==> src/rtl/mem_burst_reader.sv <==
// Burst reader: fetches COUNT consecutive bytes from a one-cycle-latency byte memory
// and streams them out through a small FIFO with a registered valid/ready head.
//
// state | meaning
// IDLE  | waiting for start; zero-length bursts complete here
// RUN   | issuing reads while the buffer has a reserved slot
// DRAIN | all reads issued; waiting for the last byte to be popped
module mem_burst_reader #(
  parameter int ADDR_W     = 8,
  parameter int FIFO_DEPTH = 4
) (
  input  logic              clk,
  input  logic              rst,
  input  logic              start,
  input  logic [ADDR_W-1:0] base_addr,
  input  logic [ADDR_W-1:0] count,
  output logic              busy,
  output logic              done,
  output logic              mem_re,
  output logic [ADDR_W-1:0] mem_addr,
  input  logic [7:0]        mem_rdata,
  output logic [7:0]        out_data,
  output logic              out_valid,
  input  logic              out_ready
);

  localparam int PTR_W = $clog2(FIFO_DEPTH);
  localparam int OCC_W = $clog2(FIFO_DEPTH + 1);
  localparam logic [PTR_W-1:0] LAST_PTR = PTR_W'(FIFO_DEPTH - 1);
  localparam logic [OCC_W+1:0] DEPTH_L  = (OCC_W + 2)'(FIFO_DEPTH);

  typedef enum logic [1:0] {IDLE, RUN, DRAIN} state_t;

  state_t            state, state_n;
  logic [ADDR_W-1:0] addr, remaining, issue_addr;
  logic              rd_pending, issue, load, done_n, push, pop, room;
  logic [OCC_W-1:0]  occ, occ_n, occ_after_pop;
  logic [OCC_W+1:0]  reserved;
  logic [PTR_W-1:0]  rd_ptr, wr_ptr, rd_ptr_n, wr_ptr_n;
  logic [7:0]        buf_mem [FIFO_DEPTH];

  // A slot is reserved for the read on the bus (mem_re) and the one returning (rd_pending);
  // a pop in the same cycle frees a slot, which keeps full throughput at depth 3.
  always_comb begin
    push          = rd_pending;
    pop           = out_valid & out_ready;
    occ_after_pop = occ - OCC_W'(pop);
    occ_n         = occ_after_pop + OCC_W'(push);
    rd_ptr_n      = rd_ptr;
    if (pop) rd_ptr_n = (rd_ptr == LAST_PTR) ? '0 : rd_ptr + PTR_W'(1);
    wr_ptr_n      = wr_ptr;
    if (push) wr_ptr_n = (wr_ptr == LAST_PTR) ? '0 : wr_ptr + PTR_W'(1);
    reserved      = (OCC_W + 2)'(occ) + (OCC_W + 2)'(mem_re) + (OCC_W + 2)'(rd_pending);
    room          = (remaining != '0) && (reserved < DEPTH_L + (OCC_W + 2)'(pop));
  end

  always_comb begin
    state_n    = state;
    issue      = 1'b0;
    issue_addr = addr;
    load       = 1'b0;
    done_n     = 1'b0;
    case (state)
      IDLE: begin
        if (start) begin
          if (count != '0) begin
            issue      = 1'b1;
            issue_addr = base_addr;
            load       = 1'b1;
            state_n    = (count == ADDR_W'(1)) ? DRAIN : RUN;
          end else begin
            done_n = 1'b1;
          end
        end
      end
      RUN: begin
        if (room) begin
          issue = 1'b1;
          if (remaining == ADDR_W'(1)) state_n = DRAIN;
        end
      end
      DRAIN: begin
        if (!mem_re && !rd_pending && occ_n == '0) begin
          state_n = IDLE;
          done_n  = 1'b1;
        end
      end
      default: state_n = IDLE;
    endcase
  end

  always_ff @(posedge clk or posedge rst) begin
    if (rst) state <= IDLE;
    else     state <= state_n;
  end

  always_ff @(posedge clk or posedge rst) begin
    if (rst) begin
      busy       <= 1'b0;
      done       <= 1'b0;
      mem_re     <= 1'b0;
      mem_addr   <= '0;
      addr       <= '0;
      remaining  <= '0;
      rd_pending <= 1'b0;
      occ        <= '0;
      rd_ptr     <= '0;
      wr_ptr     <= '0;
      out_valid  <= 1'b0;
      out_data   <= '0;
    end else begin
      busy       <= (state_n != IDLE);
      done       <= done_n;
      mem_re     <= issue;
      rd_pending <= mem_re;
      if (issue) mem_addr <= issue_addr;
      if (load) begin
        addr      <= base_addr + ADDR_W'(1);
        remaining <= count - ADDR_W'(1);
      end else if (issue) begin
        addr      <= addr + ADDR_W'(1);
        remaining <= remaining - ADDR_W'(1);
      end
      occ       <= occ_n;
      rd_ptr    <= rd_ptr_n;
      wr_ptr    <= wr_ptr_n;
      out_valid <= (occ_n != '0);
      // Head register: bypass the returning byte when it becomes the new head.
      if (occ_n != '0) out_data <= (occ_after_pop == '0) ? mem_rdata : buf_mem[rd_ptr_n];
    end
  end

  always_ff @(posedge clk) begin
    if (push) buf_mem[wr_ptr] <= mem_rdata;
  end

endmodule

==> config.mk <==
export PLATFORM = asap7
export DESIGN_NAME = mem_burst_reader
export DESIGN_NICKNAME = d
export VERILOG_FILES = /design/src/rtl/mem_burst_reader.sv
export SDC_FILE = /design/constraint.sdc
export NUM_CORES = 1
export LEC_CHECK = 0
export BUFFER_PORTS_ARGS = -buffer_cell BUFx2_ASAP7_75t_R
export CELL_PAD_IN_SITES_DETAIL_PLACEMENT = 1
export CELL_PAD_IN_SITES_GLOBAL_PLACEMENT = 1
export CORE_AREA = 3 3 14.4 17.4
export CORNER = BC
export DETAILED_ROUTE_END_ITERATION = 16
export DIE_AREA = 0 0 17.4 20.4
export PLACE_DENSITY = 0.82
export SETUP_SLACK_MARGIN = 30.0
export SLEW_MARGIN = 20
export SYNTH_ARGS = -nofsm -noshare
export SYNTH_HDL_FRONTEND = slang
export SYNTH_SLANG_ARGS = --single-unit
==> constraint.sdc <==
# times in ps, capacitances in fF
create_clock -name clk -period 195 [get_ports clk]
set_input_delay 9.75 -clock clk [delete_from_list [all_inputs] [get_ports clk]]
set_output_delay 9.75 -clock clk [all_outputs]
set_load 0.5 [all_outputs]
==> asap7_excerpts/config.mk <==
# Some lines of asap7/config.mk
# A value set with ?= is a default, which the design's own settings replace.
export DONT_USE_CELLS          = *x1p*_ASAP7* *xp*_ASAP7*
export DONT_USE_CELLS          += SDF* ICG*
export PLACE_DENSITY ?= 0.60
export MIN_ROUTING_LAYER       ?= M2
export MIN_CLK_ROUTING_LAYER   ?= M4
export MAX_ROUTING_LAYER       ?= M7
==> asap7_excerpts/tech.lef <==
# Some lines of asap7/lef/asap7_tech_1x_201209.lef
LAYER M1
  TYPE ROUTING ;
  DIRECTION VERTICAL ;
  PITCH 0.036 ;
  WIDTH 0.018 ;
END M1
LAYER M2
  TYPE ROUTING ;
  DIRECTION HORIZONTAL ;
  WIDTH 0.018 ;
  PITCH 0.045 0.036 ;
END M2
LAYER M3
  TYPE ROUTING ;
  DIRECTION VERTICAL ;
  PITCH 0.036 ;
  WIDTH 0.018 ;
END M3
LAYER M4
  TYPE ROUTING ;
  DIRECTION HORIZONTAL ;
  PITCH 0.048 ;
  WIDTH 0.024 ;
END M4
LAYER M5
  TYPE ROUTING ;
  DIRECTION VERTICAL ;
  PITCH 0.048 ;
  WIDTH 0.024 ;
END M5
LAYER M6
  TYPE ROUTING ;
  DIRECTION HORIZONTAL ;
  PITCH 0.064 ;
  WIDTH 0.032 ;
END M6
LAYER M7
  TYPE ROUTING ;
  DIRECTION VERTICAL ;
  PITCH 0.064 ;
  WIDTH 0.032 ;
  TYPE ROUTING ;
  DIRECTION VERTICAL ;
END M7
# Some lines of asap7/lef/asap7sc7p5t_28_R_1x_220121a.lef
SITE asap7sc7p5t
  CLASS CORE ;
  SIZE 0.054 BY 0.270 ;
END asap7sc7p5t
==> asap7_excerpts/setRC.tcl <==
# Some lines of asap7/setRC.tcl
# kohm/um and fF/um, for estimates until the routed wires are extracted.
set_layer_rc -layer M2 -resistance 4.62311E-02 -capacitance 1.84542E-01
set_layer_rc -layer M3 -resistance 3.63251E-02 -capacitance 1.53955E-01
set_layer_rc -layer M4 -resistance 2.03083E-02 -capacitance 1.89434E-01
set_layer_rc -layer M5 -resistance 1.93005E-02 -capacitance 1.71593E-01
set_layer_rc -layer M6 -resistance 1.18619E-02 -capacitance 1.76146E-01
set_layer_rc -layer M7 -resistance 1.25311E-02 -capacitance 1.47030E-01
set_wire_rc -signal -resistance 3.23151E-02 -capacitance 1.73323E-01
set_wire_rc -clock -resistance 5.13971E-02 -capacitance 1.44549E-01
==> asap7_excerpts/cells.lib <==
/* An excerpt, not the whole library; the values are those that the flow read. It holds, for a
   selection of cell families, the type with the most total area after synthesis of run 1. It also
   covers part of the worst setup path after synthesis of run 1. Some of that path's arcs have their
   delay table, with only the index points near the path's slews and loads. The other tables are
   samples, cut to their first index points. All files have the units and conditions of the first.
   Other cells, attributes and tables are omitted. */
/* asap7/lib/NLDM/asap7sc7p5t_AO_RVT_FF_nldm_211120.lib.gz */
library (asap7sc7p5t_AO_RVT_FF_nldm_211120) {
  delay_model : table_lookup;
  capacitive_load_unit (1,ff);
  leakage_power_unit : "1pW";
  time_unit : "1ps";
  voltage_unit : "1V";
  nom_temperature : 0;
  nom_voltage : 0.77;
  operating_conditions (PVT_0P77V_0C) {
    process : 1;
    temperature : 0;
    voltage : 0.77;
  }
  power_lut_template (power_template_7x7_x1) {
    variable_1 : input_transition_time;
    variable_2 : total_output_net_capacitance;
  }
  cell (AO21x1_ASAP7_75t_R) {
    area : 0.08748;
    leakage_power () {
      value : 82.0151;
    }
    pin (Y) {
      direction : output;
      function : "(A1 * A2) + (B)";
      max_capacitance : 46.08;
      internal_power () {
        related_pin : "B";
        when : "(!A1 * !A2)";
        rise_power (power_template_7x7_x1) {
          index_1 ("5, 10, 20");
          index_2 ("0.72, 1.44");
          values ( \
            "0.124563, 0.130423", \
            "0.118582, 0.123404", \
            "0.11508, 0.119451" \
          );
        }
      }
    }
    pin (A1) {
      direction : input;
      capacitance : 0.620008;
    }
    pin (A2) {
      direction : input;
      capacitance : 0.634173;
    }
    pin (B) {
      direction : input;
      capacitance : 0.634463;
    }
  }
}
/* asap7/lib/NLDM/asap7sc7p5t_INVBUF_RVT_FF_nldm_220122.lib.gz */
library (asap7sc7p5t_INVBUF_RVT_FF_nldm_211120) {
  lu_table_template (delay_template_7x7_x1) {
    variable_1 : input_net_transition;
    variable_2 : total_output_net_capacitance;
  }
  cell (BUFx6f_ASAP7_75t_R) {
    area : 0.1458;
    pin (Y) {
      direction : output;
      function : "A";
      max_capacitance : 184.32;
      timing () {
        related_pin : "A";
        timing_sense : positive_unate;
        timing_type : combinational;
        cell_rise (delay_template_7x7_x1) {
          index_1 ("10, 20");
          index_2 ("5.76, 11.52");
          values ( \
            "14.4453, 17.3573", \
            "17.0001, 19.9247" \
          );
        }
      }
    }
    pin (A) {
      direction : input;
      capacitance : 1.33316;
    }
  }
  cell (INVx4_ASAP7_75t_R) {
    area : 0.08748;
    pin (Y) {
      direction : output;
      function : "!A";
      max_capacitance : 184.32;
      timing () {
        related_pin : "A";
        timing_sense : negative_unate;
        timing_type : combinational;
        cell_rise (delay_template_7x7_x1) {
          index_1 ("20, 40");
          index_2 ("2.88, 5.76");
          values ( \
            "8.36715, 11.3592", \
            "11.0882, 15.041" \
          );
        }
      }
    }
    pin (A) {
      direction : input;
      capacitance : 2.5933;
    }
  }
}
/* asap7/lib/NLDM/asap7sc7p5t_OA_RVT_FF_nldm_211120.lib.gz */
library (asap7sc7p5t_OA_RVT_FF_nldm_211120) {
  lu_table_template (delay_template_7x7_x1) {
    variable_1 : input_net_transition;
    variable_2 : total_output_net_capacitance;
  }
  cell (OA21x2_ASAP7_75t_R) {
    area : 0.10206;
    leakage_power () {
      value : 118.393;
    }
    pin (Y) {
      direction : output;
      function : "(A1 * B) + (A2 * B)";
      max_capacitance : 92.16;
    }
    pin (A1) {
      direction : input;
      capacitance : 0.618357;
    }
    pin (A2) {
      direction : input;
      capacitance : 0.64849;
    }
    pin (B) {
      direction : input;
      capacitance : 0.636321;
    }
  }
  cell (OA31x2_ASAP7_75t_R) {
    area : 0.2187;
    pin (Y) {
      direction : output;
      function : "(A1 * B1) + (A2 * B1) + (A3 * B1)";
      max_capacitance : 92.16;
      timing () {
        related_pin : "A2";
        timing_sense : positive_unate;
        timing_type : combinational;
        cell_rise (delay_template_7x7_x1) {
          index_1 ("5, 10, 20");
          index_2 ("1.44, 2.88, 5.76");
          values ( \
            "19.4808, 22.2113, 26.7857", \
            "20.7572, 23.5001, 28.0835", \
            "23.7169, 26.425, 31.002" \
          );
        }
      }
    }
    pin (A1) {
      direction : input;
      capacitance : 0.976859;
    }
    pin (A2) {
      direction : input;
      capacitance : 0.981166;
    }
    pin (A3) {
      direction : input;
      capacitance : 1.15869;
    }
    pin (B1) {
      direction : input;
      capacitance : 0.556164;
    }
  }
}
/* asap7/lib/NLDM/asap7sc7p5t_SIMPLE_RVT_FF_nldm_211120.lib.gz */
library (asap7sc7p5t_SIMPLE_RVT_FF_nldm_250407) {
  lu_table_template (delay_template_7x7) {
    variable_1 : input_net_transition;
    variable_2 : total_output_net_capacitance;
  }
  cell (AND3x1_ASAP7_75t_R) {
    area : 0.08748;
    pin (Y) {
      direction : output;
      function : "(A * B * C)";
      max_capacitance : 46.08;
      timing () {
        related_pin : "A";
        timing_sense : positive_unate;
        timing_type : combinational;
        cell_rise (delay_template_7x7) {
          index_1 ("5, 10, 20");
          index_2 ("0.72, 1.44");
          values ( \
            "16.0344, 18.6404", \
            "17.3127, 19.9042", \
            "19.8466, 22.4517" \
          );
        }
      }
    }
    pin (A) {
      direction : input;
      capacitance : 0.653322;
    }
    pin (B) {
      direction : input;
      capacitance : 0.612447;
    }
    pin (C) {
      direction : input;
      capacitance : 0.645417;
    }
  }
  cell (NAND2x1_ASAP7_75t_R) {
    area : 0.08748;
    cell_leakage_power : 73.0228;
    leakage_power () {
      value : 73.0228;
    }
    pin (Y) {
      direction : output;
      function : "(!A) + (!B)";
      max_capacitance : 46.08;
    }
    pin (A) {
      direction : input;
      capacitance : 1.07898;
    }
    pin (B) {
      direction : input;
      capacitance : 1.08055;
    }
  }
  cell (NOR2x1_ASAP7_75t_R) {
    area : 0.08748;
    cell_leakage_power : 45.8729;
    leakage_power () {
      value : 45.8729;
    }
    pin (Y) {
      direction : output;
      function : "(!A * !B)";
      max_capacitance : 46.08;
    }
    pin (A) {
      direction : input;
      capacitance : 1.08944;
    }
    pin (B) {
      direction : input;
      capacitance : 1.10419;
    }
  }
  cell (XOR2x2_ASAP7_75t_R) {
    area : 0.16038;
    pin (Y) {
      direction : output;
      function : "(A * !B) + (!A * B)";
      max_capacitance : 92.16;
      timing () {
        related_pin : "B";
        timing_sense : non_unate;
        timing_type : combinational;
        cell_rise (delay_template_7x7) {
          index_1 ("5, 10");
          index_2 ("11.52, 23.04");
          values ( \
            "38.8895, 54.2573", \
            "40.5247, 55.8974" \
          );
        }
      }
    }
    pin (A) {
      direction : input;
      capacitance : 0.995826;
    }
    pin (B) {
      direction : input;
      capacitance : 1.08174;
    }
  }
}
/* asap7/lib/NLDM/asap7sc7p5t_SEQ_RVT_FF_nldm_220123.lib */
library (asap7sc7p5t_SEQ_RVT_FF_nldm_220123) {
  lu_table_template (delay_template_7x7) {
    variable_1 : input_net_transition;
    variable_2 : total_output_net_capacitance;
  }
  power_lut_template (passive_power_template_7x1) {
    variable_1 : input_transition_time;
  }
  cell (DFFASRHQNx1_ASAP7_75t_R) {
    area : 0.37908;
    leakage_power () {
      value : 190.671;
    }
    pin (QN) {
      direction : output;
      function : "IQN";
      max_capacitance : 46.08;
      timing () {
        related_pin : "CLK";
        timing_sense : non_unate;
        timing_type : rising_edge;
        cell_fall (delay_template_7x7) {
          index_1 ("5, 10, 20");
          index_2 ("1.44, 2.88, 5.76");
          values ( \
            "40.4407, 46.7566, 56.3899", \
            "41.9779, 48.2945, 57.9249", \
            "44.7739, 51.0991, 60.73" \
          );
        }
      }
    }
    pin (CLK) {
      direction : input;
      capacitance : 0.503152;
      internal_power () {
        when : "(!D * !RESETN * !SETN * !QN)";
        rise_power (passive_power_template_7x1) {
          index_1 ("5, 10, 20");
          values ( \
            "0.3345, 0.32966, 0.324972" \
          );
        }
      }
    }
    pin (D) {
      direction : input;
      capacitance : 0.623429;
    }
    pin (RESETN) {
      direction : input;
      capacitance : 0.802909;
    }
    pin (SETN) {
      direction : input;
      capacitance : 1.16446;
    }
    ff (IQN,IQNN) {
      clear : "!SETN";
      clocked_on : "CLK";
      next_state : "!D";
      preset : "!RESETN";
    }
  }
}
* The excerpt's cells in the synthesized netlist of run 1
** Cells by type
- DFFASRHQNx1 :: count 46, total area 17.438 µm²
- AO21x1 :: count 61, total area 5.336 µm²
- OA21x2 :: count 50, total area 5.103 µm²
- NOR2x1 :: count 38, total area 3.324 µm²
- NAND2x1 :: count 23, total area 2.012 µm²
- OA31x2 :: count 9, total area 1.968 µm²
- AND3x1 :: count 12, total area 1.050 µm²
- BUFx6f :: count 5, total area 0.729 µm²
- XOR2x2 :: count 4, total area 0.642 µm²
- INVx4 :: count 1, total area 0.087 µm²
- types not in the excerpt (28) :: count 200, total area 25.807 µm²
- all cells :: count 449, total area 63.496 µm²

* Slew, load and delay along the worst setup path after synthesis of run 1
No wires, ideal clock.
** Launch
- Path kind :: register to register
- Launch clock arrival :: 0.0 ps
** Arc by arc
- DFFASRHQNx1 :: pins CLK->QN, edge in and out rise->fall, input slew 0.0 ps, fanout 4, load capacitance 4.47 fF, cell delay 50.6 ps, arrival at the output 50.6 ps
- INVx4 :: pins A->Y, edge in and out fall->rise, input slew 34.4 ps, fanout 7, load capacitance 4.18 fF, cell delay 12.0 ps, arrival at the output 62.5 ps
- AND3x1 :: pins A->Y, edge in and out rise->rise, input slew 14.4 ps, fanout 1, load capacitance 1.33 fF, cell delay 20.7 ps, arrival at the output 83.2 ps
- BUFx6f :: pins A->Y, edge in and out rise->rise, input slew 12.7 ps, fanout 9, load capacitance 6.37 fF, cell delay 15.5 ps, arrival at the output 98.6 ps
- XOR2x2 :: pins B->Y, edge in and out rise->rise, input slew 9.8 ps, fanout 9, load capacitance 13.60 fF, cell delay 43.2 ps, arrival at the output 141.9 ps
- INVx8 :: pins A->Y, edge in and out rise->fall, input slew 44.2 ps, fanout 9, load capacitance 9.08 fF, cell delay 11.7 ps, arrival at the output 153.6 ps
- AOI211x1 :: pins C->Y, edge in and out fall->rise, input slew 15.1 ps, fanout 1, load capacitance 0.97 fF, cell delay 12.2 ps, arrival at the output 165.8 ps
- OA31x2 :: pins A2->Y, edge in and out rise->rise, input slew 17.3 ps, fanout 1, load capacitance 0.65 fF, cell delay 21.4 ps, arrival at the output 187.3 ps
- OA21x2 :: pins A2->Y, edge in and out rise->rise, input slew 8.1 ps, fanout 1, load capacitance 0.62 fF, cell delay 14.6 ps, arrival at the output 201.9 ps
** At the end point
- Arrival time :: 201.9 ps
- Data required time :: 180.3 ps
- Path slack :: -21.6 ps

==> results.toml, run 1 <==
[power_and_ir_drop]
power_density_mw_per_mm2 = 55100
p_clk_share_pct = 9.9
p_sw_w = 0.00173
p_int_w = 0.00294
pwr-share-seq_pct = 27.9
ir_drop_mv = 9.55
p_sw_share_pct = 37.0
power_leakage_nw = 49.5
p_comb_share_pct = 62.2

[placed_design]
io_buffers = 47
gp_congestion = 0.528
dp_worst_setup_slack_ps = -13.4
hpwl_mm = 1.15
placedCellCount = 680

[synthesis]
synth_ff_type = "DFFASRHQNx1"
synth_top_area_cell = "DFFASRHQNx1"
async_reset_ff_share_pct = 59.0
yosysTopAreaCellShare_pct = 27.5
ys_seq_elements = 78
synthCells = 449
yosys_warnings = 1
synth.avg_cell_area_um2 = 0.141
synth.area.top_cells = "DFFASRHQNx1 (27%), DFFHQNx1 (15%), AO21x1 (8.4%)"
synth_cell_types = 38
syn_area_um2 = 63.5
seq_area_frac_synth_pct = 42.2

[clock_tree]
clk_pin_slew_ps = 21
cts_buffers = 9
cts_max_path_buffers = 2
h-tree-depth = 3
root_buffer = "BUFx4"
cts_sinks = 78
insertion_delay_ps = 50
tritoncts = "built"

[worst_hold_path]
hold_path.class = "in -> reg"
holdCritStartpoint = "mem_rdata[6]"

[final_layout]
syn2layout_area_growth_pct = 33.5
stdcell_count = 747
drive_gt1_share_pct = 48.4
num-fill-cells = 1068
nets = 666
n_antenna_cell = 0
seq_area_um2 = 26.8
multi_input_area_um2 = 34.3

[global_route]
grt_usage_pct = 5.45
grt_pass1_wl_mm = 2.49
grt_max_degree = 47
grt-ovfl-total = 0
grt_pass1_vias = 4759

[die]
rows = 52
die_x_um = 17.4
die_area_um2 = 355
die_y_um = 20.4
design.core.area_um2 = 159
design.portCount = 48
start_util_pct = 39.9

[setup_path]
worstPathRequired_ps = 230
max_stage_delay_ps = 45
start_kind = "flop"
reg2reg_depth = 7
cp-startpoint = "state[0]"
cp.arrival_ps = 243
r2r_setup_slack_ps = -13
cp-end-kind = "flop"
path_class = "reg -> reg"
r2r_start = "state[0]"
crit_path_cell_trace = "AND3x2 -> BUFx6f -> OA211x2 -> AO21x2 -> AND3x2 -> OA211x2 -> OAI22x1"
crit_end = "addr[7]"
slowest_stage = "DFFASRHQNx1"
path_max_fanout = 7
r2r-end = "addr[7]"

[sta]
fin_crit_sh_pct = 107
worst_pin_slew_ps = 119
hold_viol_final = 0
max_freq_ghz = 4.80
fin_ws_ps = -13.3
rsz0062_at_grt = "true"
relSlewSlack_pct = 62.9
drv_slew = 0
period_minus_slack_ps = 208
finClkSkew_ps = 3.81
setup_violations = 30

[drt]
postRouteAntennaNets = 0
drt_wl_total_mm = 1.66
num_vias = 4848
wl_per_cell_um = 2.22
drt-initial-drc-count = 117
drc = 0
via_per_inst = 6.49
firstDrtPassIters = 3

[flow_run]
maxCapViolCount = 0

[run_status]
status = "finished, violations left"
violations = "negative setup slack"
-- kinds of logic (layout without fill, tap and decap cells) --
family                    count (synthesis)  in the layout  synth area share [%]
AOI/OAI and AO/OA                       162            163                  29.3
and+or+nand+nor                         125            125                  17.9
xor gates and xnor gates                 15             15                  3.83
buffers and inverters                    68            216                  6.80
other                                     1             46                0.0689
DFF                                      78             78                  42.2
-- power groups by stage --
stage | logic [W] | registers, W | clock network [W]
after floorplan | 0.00200 | 0.00133 | 0
after global placement | 0.00252 | 0.00130 | 0
after detailed placement | 0.00257 | 0.00131 | 0
after CTS | 0.00274 | 0.00129 | 0.000464
after global routing | 0.00301 | 0.00132 | 0.000484
final | 0.00290 | 0.00130 | 0.000464
-- how the worst min path moves through the flow --
stage / end / depth (start not counted)
3_3_place_gp: buf_mem[1][5] / 2
4_1_cts: buf_mem[2][6] / 4
5_1_grt: buf_mem[2][6] / 4
3_5_place_dp: buf_mem[1][0] / 2
2_1_floorplan: buf_mem[0][6] / 1
6_report: buf_mem[0][6] / 4
-- synthesized netlist by cell type, types with 12 or more instances --
master        n
AOI211x1     18
DFFHQNx1     32
NOR2x1       38
OR2x2        15
AND2x2       13
AND3x1       12
DFFASRHQNx1  46
NAND2x1      23
OA21x2       50
BUFx2        17
AO21x1       61
INVx1        39
-- metal layers --
| metal | track usage, % | routed length [um] |
|---|---|---|
| M7 | 0 | 0 |
| M6 | 0 | 0 |
| M5 | 1.17 | 34 |
| M4 | 1.90 | 131 |
| M3 | 12.0 | 916 |
| M2 | 11.1 | 579 |
-- stage by stage --
step / TNS, ps / cell area, um^2 / utilization (%) / hold slack (ps) / power, W
2_1_floorplan: -285 / 66.7 / - / 13.3 / 0.00333
3_3_place_gp: -88.2 / 76.5 / 48.0 / 30.7 / 0.00383
3_5_place_dp: -131 / 76.5 / 48.0 / 31.0 / 0.00388
4_1_cts: -200 / 82.0 / 51.5 / 0.0977 / 0.00449
5_1_grt: -341 / 84.8 / 53.3 / 0.238 / 0.00481
6_report: -189 / 84.8 / 53.3 / 1.99 / 0.00467
-- cells in the final DEF, fill, tap and decap left out, types with 3 or more instances in the layout --
cell         synthesis  layout
OAI22x1              5       5
AND2x4               0       5
OA21x2              50      50
NOR2x1              38      36
OR2x2               15      15
XOR2x2               4       4
INVx3                0       3
OR3x1                7       7
BUFx6f               5      28
OAI21x1              4       4
NAND2x2              0      10
BUFx4                0       9
AOI21x1              4       4
INVx1               39      38
OA211x2              4       4
TIEHIx1              1      46
AND4x1               7       7
AO21x2               1       8
BUFx3                4      54
OA31x2               9       9
AO21x1              61      55
AOI211x1            18      18
AND2x2              13       8
DFFHQNx1            32      32
NAND2x1             23      13
AND3x1              12       6
XNOR2x2              9       9
OR4x1                3       3
AND3x4               0       5
BUFx2               17      74
DFFASRHQNx1         46      46
-- repair_timing --
item                       CTS  global route
gates cloned                 5             4
setup endpoints to repair   41            72
gates resized for setup     22            46
pin swaps                   43            18
hold endpoints to repair    88             7
setup buffers                6             8
hold buffers                26             2
-- registers in the layout, summed over array words and instances (netlist names), 3 cells and up --
signal and flops:
buf_mem 32, addr 8, out_data 8, occ 3, remaining 8, mem_addr 8
-- area by class of cell --
type                            instances  area share, %
Sequential cell                        78           31.6
Tap cell                              104           3.58
Tie cell                               46           2.37
Inverter                               42           2.42
Clock buffer                           11           1.81
Multi-Input combinational cell        303           40.5
Clock inverter                          5          0.567
Timing Repair Buffer                  158           17.2
-- critical path, delay by kind of cell, from the launching register on --
family,cells,cell delay [ps]
and+or+nand+nor,2,40
DFF,1,45
buffers and inverters,1,16
AOI/OAI and AO/OA,4,91
Power figures use the tool's default switching activity.
==> run 2: changes to the inputs <==
Settings changed: CORE_AREA 3 3 14.4 17.4 to 3 3 14.7 17.8, DIE_AREA 0 0 17.4 20.4 to 0 0 17.7 20.8, PLACE_DENSITY 0.82 to 0.79.
==> run 2 against run 1 <==
Sequential power barely moved. Critical path depth rose by 1. Core utilization fell by 4.1 points. The flow still finishes with violations (negative setup slack). Combinational power fell by 5%. Worst setup slack improved by 3.2 ps. Final area fell by 3.3%.
==> results.toml, run 2 (synthesis gave the netlist of run 1 again) <==
[drt]
via_per_inst = 6.42
wl_per_cell_um = 2.11
drt-initial-drc-count = 88
postRouteAntennaNets = 0
firstDrtPassIters = 4
drt_wl_total_mm = 1.56
drc = 0
num_vias = 4728

[sta]
relSlewSlack_pct = 65.1
finClkSkew_ps = 3.26
fin_ws_ps = -10.2
rsz0062_at_grt = "true"
worst_pin_slew_ps = 112
max_freq_ghz = 4.87
fin_crit_sh_pct = 105
hold_viol_final = 0
setup_violations = 26
fin_setup_tns_ps = -157
drv_slew = 0
hold_ws_ps = 1.08
period_minus_slack_ps = 205

[global_route]
grt_max_degree = 47
grt-ovfl-total = 0
grt_pass1_wl_mm = 2.44
grt_pass1_vias = 4747
grt_usage_pct = 5.10

[final_layout]
drive_gt1_share_pct = 45.6
num-fill-cells = 1107
nets = 655
n_antenna_cell = 0
layout_commonest_cell = "BUFx2"
largest_reg_flops = 32
syn2layout_area_growth_pct = 29.1
final_cell_mix = "BUFx2 (76), AO21x1 (56), OA21x2 (50), BUFx3 (49)"
regMostFlops = "buf_mem"

[run_status]
status = "finished, violations left"
violations = "negative setup slack"

[setup_path]
max_stage_delay_ps = 48
cp-end-kind = "flop"
start_kind = "flop"
path_max_fanout = 7
cp.arrival_ps = 241
path_class = "reg -> reg"
slowest_stage = "DFFASRHQNx1"
reg2reg_depth = 8
worstPathRequired_ps = 231
crit_path_cell_trace = "OR3x1 -> AO32x1 -> NAND2x1 -> OA31x2 -> INVx2 -> BUFx6f -> NAND2x2 -> OA21x2"

[worst_hold_path]
hold_path.class = "in -> reg"
min_delay_path_depth = 4

[placed_design]
hpwl_mm = 1.13
gp_congestion = 0.538
io_buffers = 47

[die]
design.core.area_um2 = 167
start_util_pct = 38.0
rows = 53
die_x_um = 17.7
die_area_um2 = 368
design.portCount = 48
die_y_um = 20.8

[clock_tree]
cts_buffers = 9
root_buffer = "BUFx4"
insertion_delay_ps = 49
tritoncts = "built"
h-tree-depth = 3
cts_max_path_buffers = 2
cts_sinks = 78
clk_pin_slew_ps = 18

[flow_run]
maxCapViolCount = 0

[power_and_ir_drop]
power_leakage_nw = 46.2
power_density_mw_per_mm2 = 53300
ir_drop_mv = 11.1
[run 2: cell types whose count changed in the layout (fill, tap and decap cells not counted), moves of 2 or more]
cell	delta
BUFx2	+2
INVx2	+2
INVx6	-2
NAND2x2	-6
BUFx3	-5
NAND2x1	+7
BUFx6f	-6
AND3x1	+2
AND3x4	-2
[run 2: where the power goes]
group	internal, W	switching (W)
Sequential	0.00110	0.000189
Clock	0.000131	0.000205
Combinational	0.00152	0.00122
Total	0.00275	0.00162
[run 2: final timing paths]
check,startpoint,to,slack [ps]
max reg2reg,occ[1],mem_addr[7],-10
min in group asynchronous,rst,out_data[7],4
max in group asynchronous,rst,remaining[7],163
min,base_addr[1],addr[1],1
min reg2reg,mem_addr[5],mem_addr[5],40
max,occ[1],mem_addr[7],-10
[run 2: area by class of cell]
cell class	count	area (um^2)	share of cell area [%]
inverters	42	2.06	2.51
repair buffers	146	13.0	15.9
multi-input cells	304	33.8	41.2
tie cells	46	2.01	2.45
flip-flops and latches	78	26.8	32.7
clock buffers	11	1.06	1.30
clock inverters	4	0.233	0.285
well taps	106	3.09	3.77
[run 2: metrics by stage]
stage | worst slack, ps | total power (W) | utilization (%) | cells | instance area, um^2
2_1_floorplan | -20.9 | 0.00333 | - | 494 | 66.7
3_3_place_gp | -10.6 | 0.00381 | 45.7 | 681 | 76.2
3_5_place_dp | -15.8 | 0.00386 | 45.7 | 681 | 76.2
4_1_cts | -11.8 | 0.00434 | 48.6 | 733 | 81.2
5_1_grt | -16.8 | 0.00454 | 49.1 | 737 | 82.0
6_report | -10.2 | 0.00437 | 49.1 | 737 | 82.0
[run 2: critical path, delay by kind of cell (launching register included)]
kind,cells,cell delay (ps)
AOI/OAI and AO/OA,3,69
buffers and inverters,2,28
DFF,1,48
and+or+nand+nor,3,46
[run 2: what timing repair did]
action                                  4_1_cts  5_1_grt
endpoints found under the setup margin       37       65
endpoints found under the hold margin        84        0
resized for setup                            26       22
setup buffers                                 6        2
pin swaps                                    25       10
gates cloned                                  4        2
hold buffers                                 27        0
[run 2: routing by layer]
layer | GRT usage [%] | up-vias | routed length, um
M7 | 0 | - | 0
M6 | 0 | 0 | 0
M5 | 1.42 | 0 | 29
M4 | 1.40 | 29 | 104
M3 | 11.2 | 151 | 836
M2 | 10.5 | 2699 | 586
M1 | - | 1849 | -
==> run 3: changes to the inputs <==
Settings changed: CORE_AREA 3 3 14.7 17.8 to 1 1 12.7 15.8, CTS_BUF_LIST set to BUFx8_ASAP7_75t_R, DIE_AREA 0 0 17.7 20.8 to 0 0 13.7 16.8, GPL_TIMING_DRIVEN set to 0.
==> run 3 against run 2 <==
The run still ends with negative setup slack unresolved. Sequential share of layout area shrank 1.7 points. Sequential cell count is the same. First-iteration DRC count shrank 8.0%. Sequential power grew 5%. Global-route usage grew 3.1 points. Non-clock buffer count shrank 2. Total power grew 9.1%. Final cell count is the same. Critical path depth is the same. Clock-buffer cell count shrank 2.
==> results.toml, run 3 (synthesis gave the netlist of run 1 again) <==
[sta]
fin_crit_sh_pct = 113
relSlewSlack_pct = 47.4
rsz0062_at_grt = "true"
fin_ws_ps = -24.4
max_freq_ghz = 4.56
setup_violations = 30
hold_viol_final = 0
period_minus_slack_ps = 219
hold_ws_ps = 1.82
finClkSkew_ps = 2.40
worst_pin_slew_ps = 168
drv_slew = 0
fin_setup_tns_ps = -518

[global_route]
grt_pass1_wl_mm = 2.40
grt_max_degree = 47
use_m4_pct = 1.94
m2_usage_pct = 16.5
grt_use_m3_pct = 18.8
grt_usage_pct = 8.15
grt-ovfl-total = 0
grt_pass1_vias = 4744
grt.busiest_layer = "M3"

[clock_tree]
h-tree-depth = 3
insertion_delay_ps = 41
cts_sinks = 78
root_buffer = "BUFx8"
cts_buffers = 9
cts_max_path_buffers = 2
tritoncts = "built"
clk_pin_slew_ps = 13

[die]
design.portCount = 48
design.core.area_um2 = 170
start_util_pct = 37.3
die_area_um2 = 230
die_x_um = 13.7
rows = 54
die_y_um = 16.8

[run_status]
status = "finished, violations left"
violations = "negative setup slack"

[worst_hold_path]
hold_path.class = "in -> reg"
hold_end = "mem_addr[5]"
min_delay_path_depth = 4
holdCritStartpoint = "base_addr[5]"

[placed_design]
placedCellCount = 649
hpwl_mm = 1.03
dp_worst_setup_slack_ps = -41.3
gp_congestion = 0.515
io_buffers = 47

[setup_path]
cp-startpoint = "out_valid"
cp-end-kind = "flop"
reg2reg_depth = 8
path_max_fanout = 9
cp.arrival_ps = 247
start_kind = "flop"
worstPathRequired_ps = 223
path_class = "reg -> reg"
r2r_start = "out_valid"
r2r_setup_slack_ps = -24
r2r-end = "out_data[3]"

[drt]
num_vias = 4884
via_per_inst = 6.63
postRouteAntennaNets = 0
wl_per_cell_um = 2.20
drt_wl_total_mm = 1.62
drc = 0
dr_wl_m3_um = 936
drt-initial-drc-count = 81
m2_length_um = 560
firstDrtPassIters = 4
wl_m4_um = 90

[final_layout]
syn2layout_area_growth_pct = 36.4
drive_gt1_share_pct = 49.9
regMostFlops = "buf_mem"
final_cell_mix = "BUFx2 (72), AO21x1 (57), OA21x2 (50), DFFASRHQNx1 (46), TIEHIx1 (46)"
layout_commonest_cell = "BUFx2"
stdcell_count = 737
nets = 652
largest_reg_flops = 32
n_antenna_cell = 0

[power_and_ir_drop]
power_density_mw_per_mm2 = 55100
power_leakage_nw = 53.2
ir_drop_mv = 11.7

[flow_run]
maxCapViolCount = 0
[run 3: cell count changes in the layout (fill, tap and decap cells not counted), sizes merged]
| cell | delta |
|---|---|
| BUF | -4 |
| INV | +3 |
| AO21 | -1 |
[run 3: repair_timing]
item                       4_1_cts  5_1_grt
gates resized for setup         38       50
pin swaps                       19       22
hold buffers                    19        1
hold endpoints to repair        35        1
setup buffers                   30       15
setup endpoints to repair       65       70
cloned                           5        2
[run 3: layer usage]
layer | up-vias | part of all wire (%)
M7 | - | 0
M6 | 0 | 0
M5 | 0 | 2.1
M4 | 38 | 5.6
M2 | 2808 | 35
M1 | 1840 | -
M3 | 198 | 58
[run 3: how the worst max path moves through the flow]
stage                             end  slack [ps]  depth (start not counted)
after floorplan           out_data[0]         -21                          8
after global placement    out_data[4]         -38                          8
after detailed placement  out_data[4]         -41                          8
after CTS                 out_data[2]         -21                          8
after global routing      mem_addr[0]         -28                          8
final                     out_data[3]         -24                          8
[run 3: cell type report]
class / instances / area, um^2
clock inverters: 7 / 0.525
multi-input cells: 303 / 35.2
plain buffers: 26 / 4.04
repair buffers: 118 / 11.2
tie cells: 46 / 2.01
fillers: 1103 / 83.5
clock buffers: 9 / 1.57
well taps: 108 / 3.15
inverters: 42 / 2.13
flip-flops and latches: 78 / 26.8
[run 3: power breakdown]
group / leakage (nW) / total [W] / switching [W] / internal, W
registers: 10.4 / 0.00136 / 0.000255 / 0.00110
clock network: 1.73 / 0.000467 / 0.000240 / 0.000227
logic: 41.1 / 0.00294 / 0.00130 / 0.00165
total: 53.2 / 0.00477 / 0.00179 / 0.00298
[run 3: per-stage QoR]
stage | cell area, um^2 | utilization, % | total power [W]
2_1_floorplan | 66.7 | - | 0.00333
3_3_place_gp | 73.3 | 43.1 | 0.00361
3_5_place_dp | 73.3 | 43.1 | 0.00366
4_1_cts | 81.7 | 48.0 | 0.00448
5_1_grt | 86.6 | 50.9 | 0.00491
6_report | 86.6 | 50.9 | 0.00477
[run 3: worst max-delay path: stages (launching register included)]
cell and delay, ps:
DFFASRHQNx1 54, INVx4 10, AND3x1 21, BUFx6f 15, XOR2x2 35, INVx8 10, AOI211x1 17, OA31x2 24
OA21x2 15
